`config.mk`:
```
export PLATFORM = asap7
export DESIGN_NAME = mem_port_arbiter
export DESIGN_NICKNAME = d
export VERILOG_FILES = /design/src/rtl/mem_port_arbiter.sv
export SDC_FILE = /design/constraint.sdc
export NUM_CORES = 1
export LEC_CHECK = 0
export ABC_AREA = 1
export BUFFER_PORTS_ARGS = -buffer_cell BUFx2_ASAP7_75t_R
export CAP_MARGIN = 0
export CORE_MARGIN = 1
export CORE_UTILIZATION = 57
export CORNER = WC
export DETAILED_ROUTE_END_ITERATION = 7
export PLACE_DENSITY = 0.94
export RECOVER_POWER = 25
export SETUP_SLACK_MARGIN = 40.0
export SYNTH_ARGS = -nofsm -noshare
export SYNTH_HDL_FRONTEND = slang
export SYNTH_SLANG_ARGS = --single-unit
```
`constraint.sdc`:
```
# times in ps, capacitances in fF
create_clock -name clk -period 900 [get_ports clk]
set_clock_uncertainty 20 [all_clocks]
set_input_delay 45 -clock clk [delete_from_list [all_inputs] [get_ports clk]]
set_output_delay 45 -clock clk [all_outputs]
set_load 2 [all_outputs]
```
`src/rtl/mem_port_arbiter.sv`:
```
// Arbitrates the single-ported main memory between instruction fetch and the data path.
// Define ARB_RR_EN for round-robin arbitration; default is D priority with an IF starvation guard.
`timescale 1ns/1ps
module mem_port_arbiter #(
   parameter int ADDR_W     = 8,
   parameter int DATA_W     = 16,
   parameter int MEM_LAT    = 1,
   parameter int STARVE_MAX = 4
) (
   input  logic              clk,
   input  logic              rst_n,
   input  logic              if_req,
   input  logic [ADDR_W-1:0] if_addr,
   output logic              if_gnt,
   output logic              if_rvalid,
   output logic [DATA_W-1:0] if_rdata,
   input  logic              d_req,
   input  logic              d_we,
   input  logic [ADDR_W-1:0] d_addr,
   input  logic [DATA_W-1:0] d_wdata,
   output logic              d_gnt,
   output logic              d_rvalid,
   output logic [DATA_W-1:0] d_rdata,
   output logic              mem_en,
   output logic              mem_we,
   output logic [ADDR_W-1:0] mem_addr,
   output logic [DATA_W-1:0] mem_wdata,
   input  logic [DATA_W-1:0] mem_rdata,
   output logic              busy
);
   // state | meaning
   // IDLE  | no access in flight, arbitrate pending requests
   // ISSUE | mem_en high for one cycle, latency count running
   // WAIT  | remaining memory latency, mem_rdata sampled at terminal count
   typedef enum logic [1:0] {IDLE, ISSUE, WAIT} state_t;

   localparam int LW = (MEM_LAT < 2) ? 1 : $clog2(MEM_LAT + 1);

   state_t            state_q, state_n;
   logic [LW-1:0]     lat_q, lat_n;
   logic              win_d_q, win_d_n;
   logic              store_q, store_n;
   logic              pick_d;
   logic              if_gnt_n, if_rvalid_n, d_gnt_n, d_rvalid_n;
   logic              mem_en_n, mem_we_n, busy_n;
   logic [ADDR_W-1:0] mem_addr_n;
   logic [DATA_W-1:0] mem_wdata_n, if_rdata_n, d_rdata_n;

`ifdef ARB_RR_EN
   logic last_d_q, last_d_n;   // 0 = IF granted last, 1 = D granted last
   assign pick_d = d_req && (!if_req || !last_d_q);
`else
   localparam int SW = (STARVE_MAX < 2) ? 1 : $clog2(STARVE_MAX + 1);
   logic [SW-1:0] starve_q, starve_n;
   assign pick_d = d_req && (!if_req || (starve_q != SW'(STARVE_MAX)));
`endif

   always_comb begin
      state_n     = state_q;
      lat_n       = lat_q;
      win_d_n     = win_d_q;
      store_n     = store_q;
      if_gnt_n    = 1'b0;
      d_gnt_n     = 1'b0;
      if_rvalid_n = 1'b0;
      d_rvalid_n  = 1'b0;
      mem_en_n    = 1'b0;
      mem_we_n    = 1'b0;
      mem_addr_n  = mem_addr;
      mem_wdata_n = mem_wdata;
      if_rdata_n  = if_rdata;
      d_rdata_n   = d_rdata;
`ifdef ARB_RR_EN
      last_d_n    = last_d_q;
`else
      starve_n    = starve_q;
`endif
      case (state_q)
         IDLE: begin
            if (if_req || d_req) begin
               state_n  = ISSUE;
               lat_n    = LW'(MEM_LAT);
               win_d_n  = pick_d;
               mem_en_n = 1'b1;
`ifdef ARB_RR_EN
               last_d_n = pick_d;
`endif
               if (pick_d) begin
                  d_gnt_n     = 1'b1;
                  store_n     = d_we;
                  mem_we_n    = d_we;
                  mem_addr_n  = d_addr;
                  mem_wdata_n = d_wdata;
`ifndef ARB_RR_EN
                  if (!if_req)
                     starve_n = '0;
                  else if (starve_q != SW'(STARVE_MAX))
                     starve_n = starve_q + 1'b1;
`endif
               end else begin
                  if_gnt_n   = 1'b1;
                  store_n    = 1'b0;
                  mem_addr_n = if_addr;
`ifndef ARB_RR_EN
                  starve_n   = '0;
`endif
               end
            end
         end
         ISSUE, WAIT: begin
            if (lat_q == LW'(1)) begin
               state_n = IDLE;
               lat_n   = '0;
               if (win_d_q) begin
                  d_rvalid_n = 1'b1;
                  if (!store_q)
                     d_rdata_n = mem_rdata;
               end else begin
                  if_rvalid_n = 1'b1;
                  if_rdata_n  = mem_rdata;
               end
            end else begin
               state_n = WAIT;
               lat_n   = lat_q - 1'b1;
            end
         end
         default: state_n = IDLE;
      endcase
      busy_n = (state_n != IDLE);
   end

   always_ff @(posedge clk) begin
      if (!rst_n) begin
         state_q   <= IDLE;
         lat_q     <= '0;
         win_d_q   <= 1'b0;
         store_q   <= 1'b0;
         if_gnt    <= 1'b0;
         d_gnt     <= 1'b0;
         if_rvalid <= 1'b0;
         d_rvalid  <= 1'b0;
         if_rdata  <= '0;
         d_rdata   <= '0;
         mem_en    <= 1'b0;
         mem_we    <= 1'b0;
         mem_addr  <= '0;
         mem_wdata <= '0;
         busy      <= 1'b0;
`ifdef ARB_RR_EN
         last_d_q  <= 1'b0;
`else
         starve_q  <= '0;
`endif
      end else begin
         state_q   <= state_n;
         lat_q     <= lat_n;
         win_d_q   <= win_d_n;
         store_q   <= store_n;
         if_gnt    <= if_gnt_n;
         d_gnt     <= d_gnt_n;
         if_rvalid <= if_rvalid_n;
         d_rvalid  <= d_rvalid_n;
         if_rdata  <= if_rdata_n;
         d_rdata   <= d_rdata_n;
         mem_en    <= mem_en_n;
         mem_we    <= mem_we_n;
         mem_addr  <= mem_addr_n;
         mem_wdata <= mem_wdata_n;
         busy      <= busy_n;
`ifdef ARB_RR_EN
         last_d_q  <= last_d_n;
`else
         starve_q  <= starve_n;
`endif
      end
   end
endmodule

```
`asap7_excerpts/config.mk`:
```
# Some lines of asap7/config.mk
# The design's config.mk overrides what is set with ?=.
export DONT_USE_CELLS          = *x1p*_ASAP7* *xp*_ASAP7*
export DONT_USE_CELLS          += SDF* ICG*
export IO_PLACER_H             ?= M4
export IO_PLACER_V             ?= M5
export MIN_ROUTING_LAYER       ?= M2
export MIN_CLK_ROUTING_LAYER   ?= M4
export MAX_ROUTING_LAYER       ?= M7
```
`asap7_excerpts/tech.lef`:
```
# Some lines of asap7/lef/asap7_tech_1x_201209.lef
LAYER M2
  TYPE ROUTING ;
  DIRECTION HORIZONTAL ;
  WIDTH 0.018 ;
  PITCH 0.045 0.036 ;
END M2
LAYER M3
  TYPE ROUTING ;
  DIRECTION VERTICAL ;
  PITCH 0.036 ;
  WIDTH 0.018 ;
END M3
LAYER M4
  TYPE ROUTING ;
  DIRECTION HORIZONTAL ;
  PITCH 0.048 ;
  WIDTH 0.024 ;
END M4
LAYER M5
  TYPE ROUTING ;
  DIRECTION VERTICAL ;
  PITCH 0.048 ;
  WIDTH 0.024 ;
END M5
LAYER M6
  TYPE ROUTING ;
  DIRECTION HORIZONTAL ;
  PITCH 0.064 ;
  WIDTH 0.032 ;
END M6
LAYER M7
  TYPE ROUTING ;
  DIRECTION VERTICAL ;
  PITCH 0.064 ;
  WIDTH 0.032 ;
  TYPE ROUTING ;
  DIRECTION VERTICAL ;
END M7
# Some lines of asap7/lef/asap7sc7p5t_28_R_1x_220121a.lef
SITE asap7sc7p5t
  CLASS CORE ;
  SIZE 0.054 BY 0.270 ;
END asap7sc7p5t
```
`asap7_excerpts/setRC.tcl`:
```
# Some lines of asap7/setRC.tcl
# kohm/um and fF/um, for estimates until the routed wires are extracted.
set_layer_rc -layer M2 -resistance 4.62311E-02 -capacitance 1.84542E-01
set_layer_rc -layer M3 -resistance 3.63251E-02 -capacitance 1.53955E-01
set_layer_rc -layer M4 -resistance 2.03083E-02 -capacitance 1.89434E-01
set_layer_rc -layer M5 -resistance 1.93005E-02 -capacitance 1.71593E-01
set_layer_rc -layer M6 -resistance 1.18619E-02 -capacitance 1.76146E-01
set_layer_rc -layer M7 -resistance 1.25311E-02 -capacitance 1.47030E-01
set_wire_rc -signal -resistance 3.23151E-02 -capacitance 1.73323E-01
set_wire_rc -clock -resistance 5.13971E-02 -capacitance 1.44549E-01
```
`asap7_excerpts/cells.lib`:
```
/* Parts of the Liberty data used for synthesis and timing (excerpt, values as in the source). It
   holds, for a selection of cell families, the type with the most total area after synthesis. Some
   cells of the worst setup path after synthesis are included. Some of that path's arcs have their
   delay table, in full. Units and nominal conditions, the same in each file, are given once.
   Everything else is left out. */
/* asap7/lib/NLDM/asap7sc7p5t_AO_RVT_SS_nldm_211120.lib.gz */
library (asap7sc7p5t_AO_RVT_SS_nldm_211120) {
  delay_model : table_lookup;
  capacitive_load_unit (1,ff);
  leakage_power_unit : "1pW";
  time_unit : "1ps";
  voltage_unit : "1V";
  nom_temperature : 100;
  nom_voltage : 0.63;
  operating_conditions (PVT_0P63V_100C) {
    process : 1;
    temperature : 100;
    voltage : 0.63;
  }
  cell (AOI21x1_ASAP7_75t_R) {
    area : 0.11664;
    leakage_power () {
      value : 1808.77;
    }
    pin (Y) {
      direction : output;
      function : "(!A1 * !B) + (!A2 * !B)";
    }
    pin (A1) {
      direction : input;
      capacitance : 1.02945;
    }
    pin (A2) {
      direction : input;
      capacitance : 0.885352;
    }
    pin (B) {
      direction : input;
      capacitance : 1.06635;
    }
  }
}
/* asap7/lib/NLDM/asap7sc7p5t_INVBUF_RVT_SS_nldm_220122.lib.gz */
library (asap7sc7p5t_INVBUF_RVT_SS_nldm_211120) {
  cell (INVx1_ASAP7_75t_R) {
    area : 0.04374;
    leakage_power () {
      value : 707.158;
    }
    pin (Y) {
      direction : output;
      function : "!A";
    }
    pin (A) {
      direction : input;
      capacitance : 0.578766;
    }
  }
}
/* asap7/lib/NLDM/asap7sc7p5t_OA_RVT_SS_nldm_211120.lib.gz */
library (asap7sc7p5t_OA_RVT_SS_nldm_211120) {
  cell (OAI21x1_ASAP7_75t_R) {
    area : 0.11664;
    leakage_power () {
      value : 1909.21;
    }
    pin (Y) {
      direction : output;
      function : "(!A1 * !A2) + (!B)";
    }
    pin (A1) {
      direction : input;
      capacitance : 1.02824;
    }
    pin (A2) {
      direction : input;
      capacitance : 0.874367;
    }
    pin (B) {
      direction : input;
      capacitance : 1.16756;
    }
  }
}
/* asap7/lib/NLDM/asap7sc7p5t_SEQ_RVT_SS_nldm_220123.lib */
library (asap7sc7p5t_SEQ_RVT_SS_nldm_220123) {
  lu_table_template (delay_template_7x7) {
    variable_1 : input_net_transition;
    variable_2 : total_output_net_capacitance;
  }
  cell (DFFHQNx1_ASAP7_75t_R) {
    area : 0.2916;
    leakage_power () {
      value : 3148.24;
    }
    pin (QN) {
      direction : output;
      function : "IQN";
      timing () {
        related_pin : "CLK";
        timing_sense : non_unate;
        timing_type : rising_edge;
        cell_fall (delay_template_7x7) {
          index_1 ("5, 10, 20, 40, 80, 160, 320");
          index_2 ("0.72, 1.44, 2.88, 5.76, 11.52, 23.04, 46.08");
          values ( \
            "68.9433, 77.2515, 90.3294, 109.369, 140.568, 197.644, 309.42", \
            "70.7562, 79.0601, 92.1511, 111.196, 142.39, 199.458, 311.233", \
            "74.375, 82.6789, 95.7604, 114.813, 145.952, 203.077, 314.854", \
            "81.2066, 89.5065, 102.591, 121.647, 152.842, 209.916, 321.694", \
            "91.8459, 100.137, 113.216, 132.27, 163.476, 220.554, 332.333", \
            "106.723, 115.02, 128.135, 147.19, 178.431, 235.508, 347.295", \
            "127.73, 135.986, 149.019, 168.13, 199.333, 256.593, 368.331" \
          );
        }
      }
    }
    pin (CLK) {
      direction : input;
      capacitance : 0.446638;
    }
    pin (D) {
      direction : input;
      capacitance : 0.524726;
    }
    ff (IQN,IQNN) {
      clocked_on : "CLK";
      next_state : "!D";
    }
  }
}
/* asap7/lib/NLDM/asap7sc7p5t_SIMPLE_RVT_SS_nldm_211120.lib.gz */
library (asap7sc7p5t_SIMPLE_RVT_SS_nldm_211120) {
  lu_table_template (delay_template_7x7_x1) {
    variable_1 : input_net_transition;
    variable_2 : total_output_net_capacitance;
  }
  cell (AND2x2_ASAP7_75t_R) {
    area : 0.08748;
    pin (Y) {
      direction : output;
      function : "(A * B)";
      timing () {
        related_pin : "B";
        timing_sense : positive_unate;
        timing_type : combinational;
        cell_fall (delay_template_7x7_x1) {
          index_1 ("5, 10, 20, 40, 80, 160, 320");
          index_2 ("1.44, 2.88, 5.76, 11.52, 23.04, 46.08, 92.16");
          values ( \
            "28.4799, 33.1928, 41.1152, 55.6228, 83.7529, 139.663, 251.243", \
            "30.1334, 34.8366, 42.7967, 57.3146, 85.4659, 141.352, 252.937", \
            "33.7086, 38.4094, 46.3877, 60.9097, 89.1309, 145.002, 256.54", \
            "40.9098, 45.5245, 53.4123, 67.8477, 96.0312, 151.862, 263.44", \
            "52.0512, 57.0897, 65.2995, 79.9126, 107.983, 163.351, 274.894", \
            "67.3305, 72.7524, 81.4372, 96.4364, 124.595, 180.207, 290.629", \
            "87.5312, 93.6967, 103.125, 118.586, 147.11, 203.057, 314.595" \
          );
        }
      }
    }
    pin (A) {
      direction : input;
      capacitance : 0.447496;
    }
    pin (B) {
      direction : input;
      capacitance : 0.490388;
    }
  }
  cell (NAND3x2_ASAP7_75t_R) {
    area : 0.2916;
    pin (Y) {
      direction : output;
      function : "(!A) + (!B) + (!C)";
      timing () {
        related_pin : "A";
        timing_sense : negative_unate;
        timing_type : combinational;
        cell_fall (delay_template_7x7_x1) {
          index_1 ("5, 10, 20, 40, 80, 160, 320");
          index_2 ("1.44, 2.88, 5.76, 11.52, 23.04, 46.08, 92.16");
          values ( \
            "10.2421, 13.4437, 19.739, 32.2048, 57.0504, 106.688, 205.873", \
            "11.7484, 14.9877, 21.2603, 33.6928, 58.5138, 108.124, 207.317", \
            "14.5911, 18.0625, 24.3442, 36.9422, 61.8602, 111.451, 210.616", \
            "18.2914, 22.975, 30.6452, 43.334, 67.9138, 117.59, 216.497", \
            "22.741, 29.2167, 39.5585, 55.4286, 80.7169, 130.438, 229.173", \
            "27.5064, 36.392, 50.5753, 72.0093, 105.287, 157.053, 255.887", \
            "31.5966, 43.686, 62.4663, 92.7436, 137.09, 204.987, 308.416" \
          );
        }
      }
    }
    pin (A) {
      direction : input;
      capacitance : 2.46724;
    }
    pin (B) {
      direction : input;
      capacitance : 2.40927;
    }
    pin (C) {
      direction : input;
      capacitance : 2.20627;
    }
  }
  cell (NOR2x2_ASAP7_75t_R) {
    area : 0.1458;
    leakage_power () {
      value : 2705.06;
    }
    pin (Y) {
      direction : output;
      function : "(!A * !B)";
    }
    pin (A) {
      direction : input;
      capacitance : 1.81013;
    }
    pin (B) {
      direction : input;
      capacitance : 1.92722;
    }
  }
}
```
# --- After elaboration in Yosys (flattened, before gate mapping) ---
# Cells that the tools add are included.
totals:
  output_inout_bits: 63
  regBits: 71
  rom_bits: 0
  ramBits: 0
  word_cells: 58
  latchBits: 0
  n_memories: 0
classes:
  n_reduce_logical: 17
  mux: 16
  multipliers: 0
  div_mod_pow: 0
  order_cmp: 0
  n_shift: 0
  add_sub_neg: 2
  eq_ne: 5
  bitwise_logic: 2
op_table:
  columns: ["cell", "count"]
  rows:
  - ["3-bit AND reduction", 5]
  - ["3-bit two-way mux", 3]
  - ["1-bit two-way mux", 8]
  - ["8-bit two-way mux", 1]
  - ["2-bit AND reduction", 3]
  - ["2-bit two-way mux", 2]
  - ["2-bit one-hot mux with 2 select lines", 1]
  - ["4-bit AND reduction", 1]
  - ["2-bit nonzero test", 2]
  - ["3-bit by 1-bit adder with 3-bit output (second input constant)", 1]
  - ["3-bit by 2-bit inequality test with 1-bit output (second input constant)", 1]
  - ["3-bit inequality test (second input constant)", 1]
  - ["2-bit by 1-bit equality test with 1-bit output (second input constant)", 1]
  - ["2-bit equality test (second input constant)", 1]
  - ["2-bit zero test", 1]
  - ["1-bit logical OR", 2]
  - ["2-bit inequality test (second input constant)", 1]
  - ["1-bit NOT", 2]
  - ["1-bit one-hot mux with 2 select lines", 1]
  - ["2-bit OR reduction", 1]
  - ["1-bit logical AND", 1]
  - ["1-bit zero test", 1]
  - ["1-bit subtractor (second input constant)", 1]

# --- Depth between registers and ports, before layout ---
depth:
  ltp_word: 5
  depth_mapped: 7
  mapped_depth_nobuf: 5

# --- Worst setup path before layout ---
# Ideal clock, no wire load.
synth_timing:
  path_type: "reg-to-reg"
  from: "register state_q[1]"
  to: "register d_rdata[11]"
  slack_ps: 567.3
  n_path_buf: 1
  setup_ps: 30.0
  stages_incl_launch_ff: 6
  period_less_slack_ps: 332.7
  required_ps: 850.0
  arrival_ps: 282.7
  path_cell_list: "DFFHQNx1 > XOR2x2 > NAND3x2 > BUFx3 > AND2x2 > NOR2x2"
synth_between:
  elab_chain_cells: 3
  word_cells_on_any_way: 4
  classes_between: "eq/ne: 2; reduce/logical: 2"
synth_rtl:
  columns: ["item", "line_no", "text"]
  rows:
  - ["start: declaration", "39", "state_t state_q, state_n;"]
  - ["start signal: assignment", "155", "state_q <= state_n;"]
  - ["2-bit by 1-bit equality test with 1-bit output or 2-bit equality test (tied branches)", "78", "case (state_q)"]
  - ["2-bit OR reduction (*)", "78", null]
  - ["4-bit AND reduction (no line) (*)", null, null]
  - ["end signal: assignment", "164", "d_rdata <= d_rdata_n;"]
  - ["end: declaration", "23", "output logic [DATA_W-1:0] d_rdata,"]
# Every way passes the cells marked *; elsewhere a longest branch is shown, timed or not.
# A chain may end at the register's enable or synchronous reset.

# --- Worst setup path after layout ---
layout_timing:
  from: "register starve_q[1]"
  to: "register mem_addr[1]"
layout_between:
  elab_chain_cells: 4
layout_rtl:
  columns: ["item", "line_no", "text"]
  rows:
  - ["start: declaration", "54", "logic [SW-1:0] starve_q, starve_n;"]
  - ["start signal: assignment", "173", "starve_q <= starve_n;"]
  - ["3-bit inequality test", "55", "assign pick_d = d_req && (!if_req || (starve_q != SW'(STARVE_MAX)));"]
  - ["1-bit logical OR", "55", null]
  - ["1-bit logical AND", "55", null]
  - ["8-bit two-way mux", "88", "if (pick_d) begin"]
  - ["end signal: assignment", "167", "mem_addr <= mem_addr_n;"]
  - ["end: declaration", "26", "output logic [ADDR_W-1:0] mem_addr,"]
# Every way passes these cells.

# --- The excerpt's cells in the synthesized netlist ---
synth_cell_usage:
  columns: ["cell", "count", "area_um2"]
  rows:
  - ["DFFHQNx1", 71, 20.704]
  - ["OAI21x1", 51, 5.949]
  - ["AOI21x1", 37, 4.316]
  - ["NOR2x2", 29, 4.228]
  - ["INVx1", 73, 3.193]
  - ["AND2x2", 36, 3.149]
  - ["NAND3x2", 2, 0.583]
  - ["other types (18)", 87, 9.710]
  - ["total", 386, 51.832]

# --- Worst setup path after synthesis, arc by arc ---
# Ideal clock, no wire load.
synth_launch:
  path_type: "reg-to-reg"
  launch_clk_at_ps: 0.0
synth_path_arcs:
  columns: ["cell", "pins", "edges", "input_slew_ps", "fanout", "output_load_fF", "cell_delay_ps"]
  rows:
  - ["DFFHQNx1", "CLK -> QN", "rise -> fall", 0.0, 2, 1.82, 78.9]
  - ["XOR2x2", "B -> Y", "fall -> rise", 44.0, 5, 6.54, 79.8]
  - ["NAND3x2", "A -> Y", "rise -> fall", 54.7, 5, 2.74, 24.8]
  - ["BUFx3", "A -> Y", "fall -> fall", 32.1, 10, 7.20, 45.8]
  - ["AND2x2", "B -> Y", "fall -> fall", 31.2, 1, 1.81, 38.9]
  - ["NOR2x2", "A -> Y", "fall -> rise", 17.5, 1, 0.52, 14.5]
synth_capture:
  arrival_ps: 282.7
  required_ps: 850.0
  slack_ps: 567.3

==> run metrics <==
root buf cell BUFx2; Max-Cap Viols 0; drt drc 0; Least-Margin Pin Slew 262 ps; Max Fclk 1820 MHz; Avg WL per Cell between 1.5 and 2 um; area delta synth->final 33.8%; critical-path cell list INVx1 > NOR2x1 > AOI21x1 > BUFx2 > AOI21x1 > AOI21x1 > BUFx2; Crit Path Category flop to flop; vias in the first global route 4013; top post-synthesis cells by area DFFHQNx1 40%, OAI21x1 11%, AOI21x1 8.3%; Seq/Total Area, Yosys approximately two fifths; dominant synthesized flop cell DFFHQNx1; area leader, netlist DFFHQNx1; GPL Wtd Cong 0.539; Slew HR a little under a fifth; GRT Util Overall around 10%; non-filler cells, final 676; CP Max Fanout 15; post-route cell area 69.3 um2; RSZ-0062 raised after global routing false; Mapped Area 51.8 um2; CTS tree done; HPWL Detailed 664 um; most common cell in the synthesized netlist INVx1; Seq cells post-synth 71; Sink Count 71; Final Util 77.2%; Avg Inst Size Synth between 0.1 and 0.15 um2; post_cts resized 0; clock latency on the worst-skew pair between 90 and 100 ps; Reg area 20.7 um2; placed cell count 551; Worst Hold Class primary input to flop; Static Leak 848 nW; DIE AREA 133 um2; total routed wirelength 1.05 mm; Top cell by count, worst path AOI21x1; cell depth of the worst setup path 7; crit end category flop; Synth Instances 386; routed vias 3876; Yosys cell types 25; Critical Path End mem_addr[1]$_SDFFE_PN0P_; Die Wd 11.5 um; Placed Area 59.9 um2; Max Slew Vio Count 0; total CTS buffers 9; drt initial violations 56; hold_buf cts 109; post-CTS setup buffer count 0; PortBufs 115; pwr/cell area 2690 nW/um2; crit path launch starve_q[1]$_SDFFE_PN0P_; outcome finished clean; first-pass GRT wire length 1.79 mm; initial cell density of the core 57.7%; CTS max path bufs 2; fin crit share 61.1%; Rows 35; htree depth 3; Multi-input gate area around 25 um2; WP data arrival ~600 ps; fillers 381; Worst Path Required 955 ps; Max stage delay on crit path about 130 ps; minimum clock period about 550 ps; First-pass DRT Iterations 3; synth cell count leaders 73 x INVx1, 71 x DFFHQNx1, 51 x OAI21x1; critical path's slowest cell BUFx2; ANT nets after route 0; Final Hold Vio Count 0; Layout Nets 655; Worst path top cell family by delay buffers and inverters; top-area cell type share of the netlist area 39.9%; n_diodes 0; asr flop ratio synth 0%; post-route setup TNS 0 ps; total grt overflow 0; Hold Path Stages 5; Synth Warn # 1; FF-to-FF Start starve_q[1]$_SDFFE_PN0P_; final setup violating endpoints 0; largest net degree at the start of global routing 35; clock-pin slew on the worst setup and hold paths 55 ps; fraction of layout cells with a size suffix above 1 between 50% and 60%; Max rail drop VDD between 0.9 and 1 mV; I/O pins 116; core area 89.8 um2; crit path buf inv count 3; via density per instance 5.73; FF-to-FF End mem_addr[1]$_SDFFE_PN0P_; die height about 12 um; flop2flop setup slack around 350 ps; Reg2Reg Depth 7; syn nets roughly 440; CP Launch Type flop
-- worst min path at each step --
| stage | from | end |
|---|---|---|
| detailed placement | d_addr[0] | mem_addr[0]$_SDFFE_PN0P_ |
| floorplan | mem_rdata[10] | if_rdata[10]$_SDFFE_PN0P_ |
| global route | if_addr[2] | mem_addr[2]$_SDFFE_PN0P_ |
| CTS | if_req | starve_q[0]$_SDFFE_PN0P_ |
| global placement | d_addr[0] | mem_addr[0]$_SDFFE_PN0P_ |
| finish | d_addr[3] | mem_addr[3]$_SDFFE_PN0P_ |
-- per-layer routing --
layer / wire length (um) / vias up / GRT usage (%) / part of all wire (%)
M5: 44 / 0 / 3.28 / 4.2
M1: - / 1616 / - / -
M2: 369 / 2001 / 20.4 / 35
M4: 98 / 54 / 4.10 / 9.4
M7: 0 / - / 0 / 0
M3: 533 / 205 / 21.5 / 51
M6: 0 / 0 / 0 / 0
-- cells by family (layout without fill, tap and decap cells) --
family	after synthesis	in the layout	share of synthesized area (%)
compound gates	99	99	21.8
xor+xnor	1	1	0.309
buf+inv	98	318	11.4
flops	71	71	39.9
simple gates	117	117	26.5
-- placed cells by master, fill, tap and decap left out, types with 2 or more instances in the layout --
cell	n
OR3x1	3
AOI21x1	37
OAI21x1	51
INVx3	3
NAND3x1	17
BUFx2	237
BUFx10	2
AND2x2	36
NAND3x2	2
INVx1	72
INVx2	2
AO21x1	10
NAND2x1	14
NOR2x1	11
AND3x1	2
NOR2x2	29
DFFHQNx1	71
NAND2x2	2
-- worst min-delay path: stages --
cell     delay [ps]
BUFx2            23
BUFx2            28
AOI21x1          17
AOI21x1          14
BUFx2            27
-- layout make-up --
| cell class | instances | area share [%] |
|---|---|---|
| clock inverter | 2 | 0.210 |
| tap | 70 | 2.94 |
| sequential | 71 | 29.9 |
| clock buffer | 13 | 1.81 |
| inverter | 75 | 4.81 |
| timing repair buffer | 228 | 24.0 |
| multi-input combinational | 217 | 36.4 |
-- flip-flops by register name, indices dropped and copies added, names as in the netlist, 2 cells and up --
signal,count
state_q,2
mem_addr,8
starve_q,3
mem_wdata,16
d_rdata,16
if_rdata,16
-- power by group --
group,internal (W),switching [W]
sequential,0.0000827,0.00000296
combinational,0.0000260,0.0000313
clock,0.0000183,0.0000244
total,0.000127,0.0000586
-- metrics by stage --
| stage | total power [W] | setup WS [ps] | hold WS [ps] |
|---|---|---|---|
| after floorplan | 0.000129 | 567 | 35.0 |
| after global placement | 0.000139 | 397 | 65.2 |
| after detailed placement | 0.000140 | 387 | 66.9 |
| after CTS | 0.000187 | 357 | 1.61 |
| after global routing | 0.000193 | 332 | 4.47 |
| final | 0.000187 | 350 | 10.7 |
Note: power is estimated with default switching activity, not from simulation.
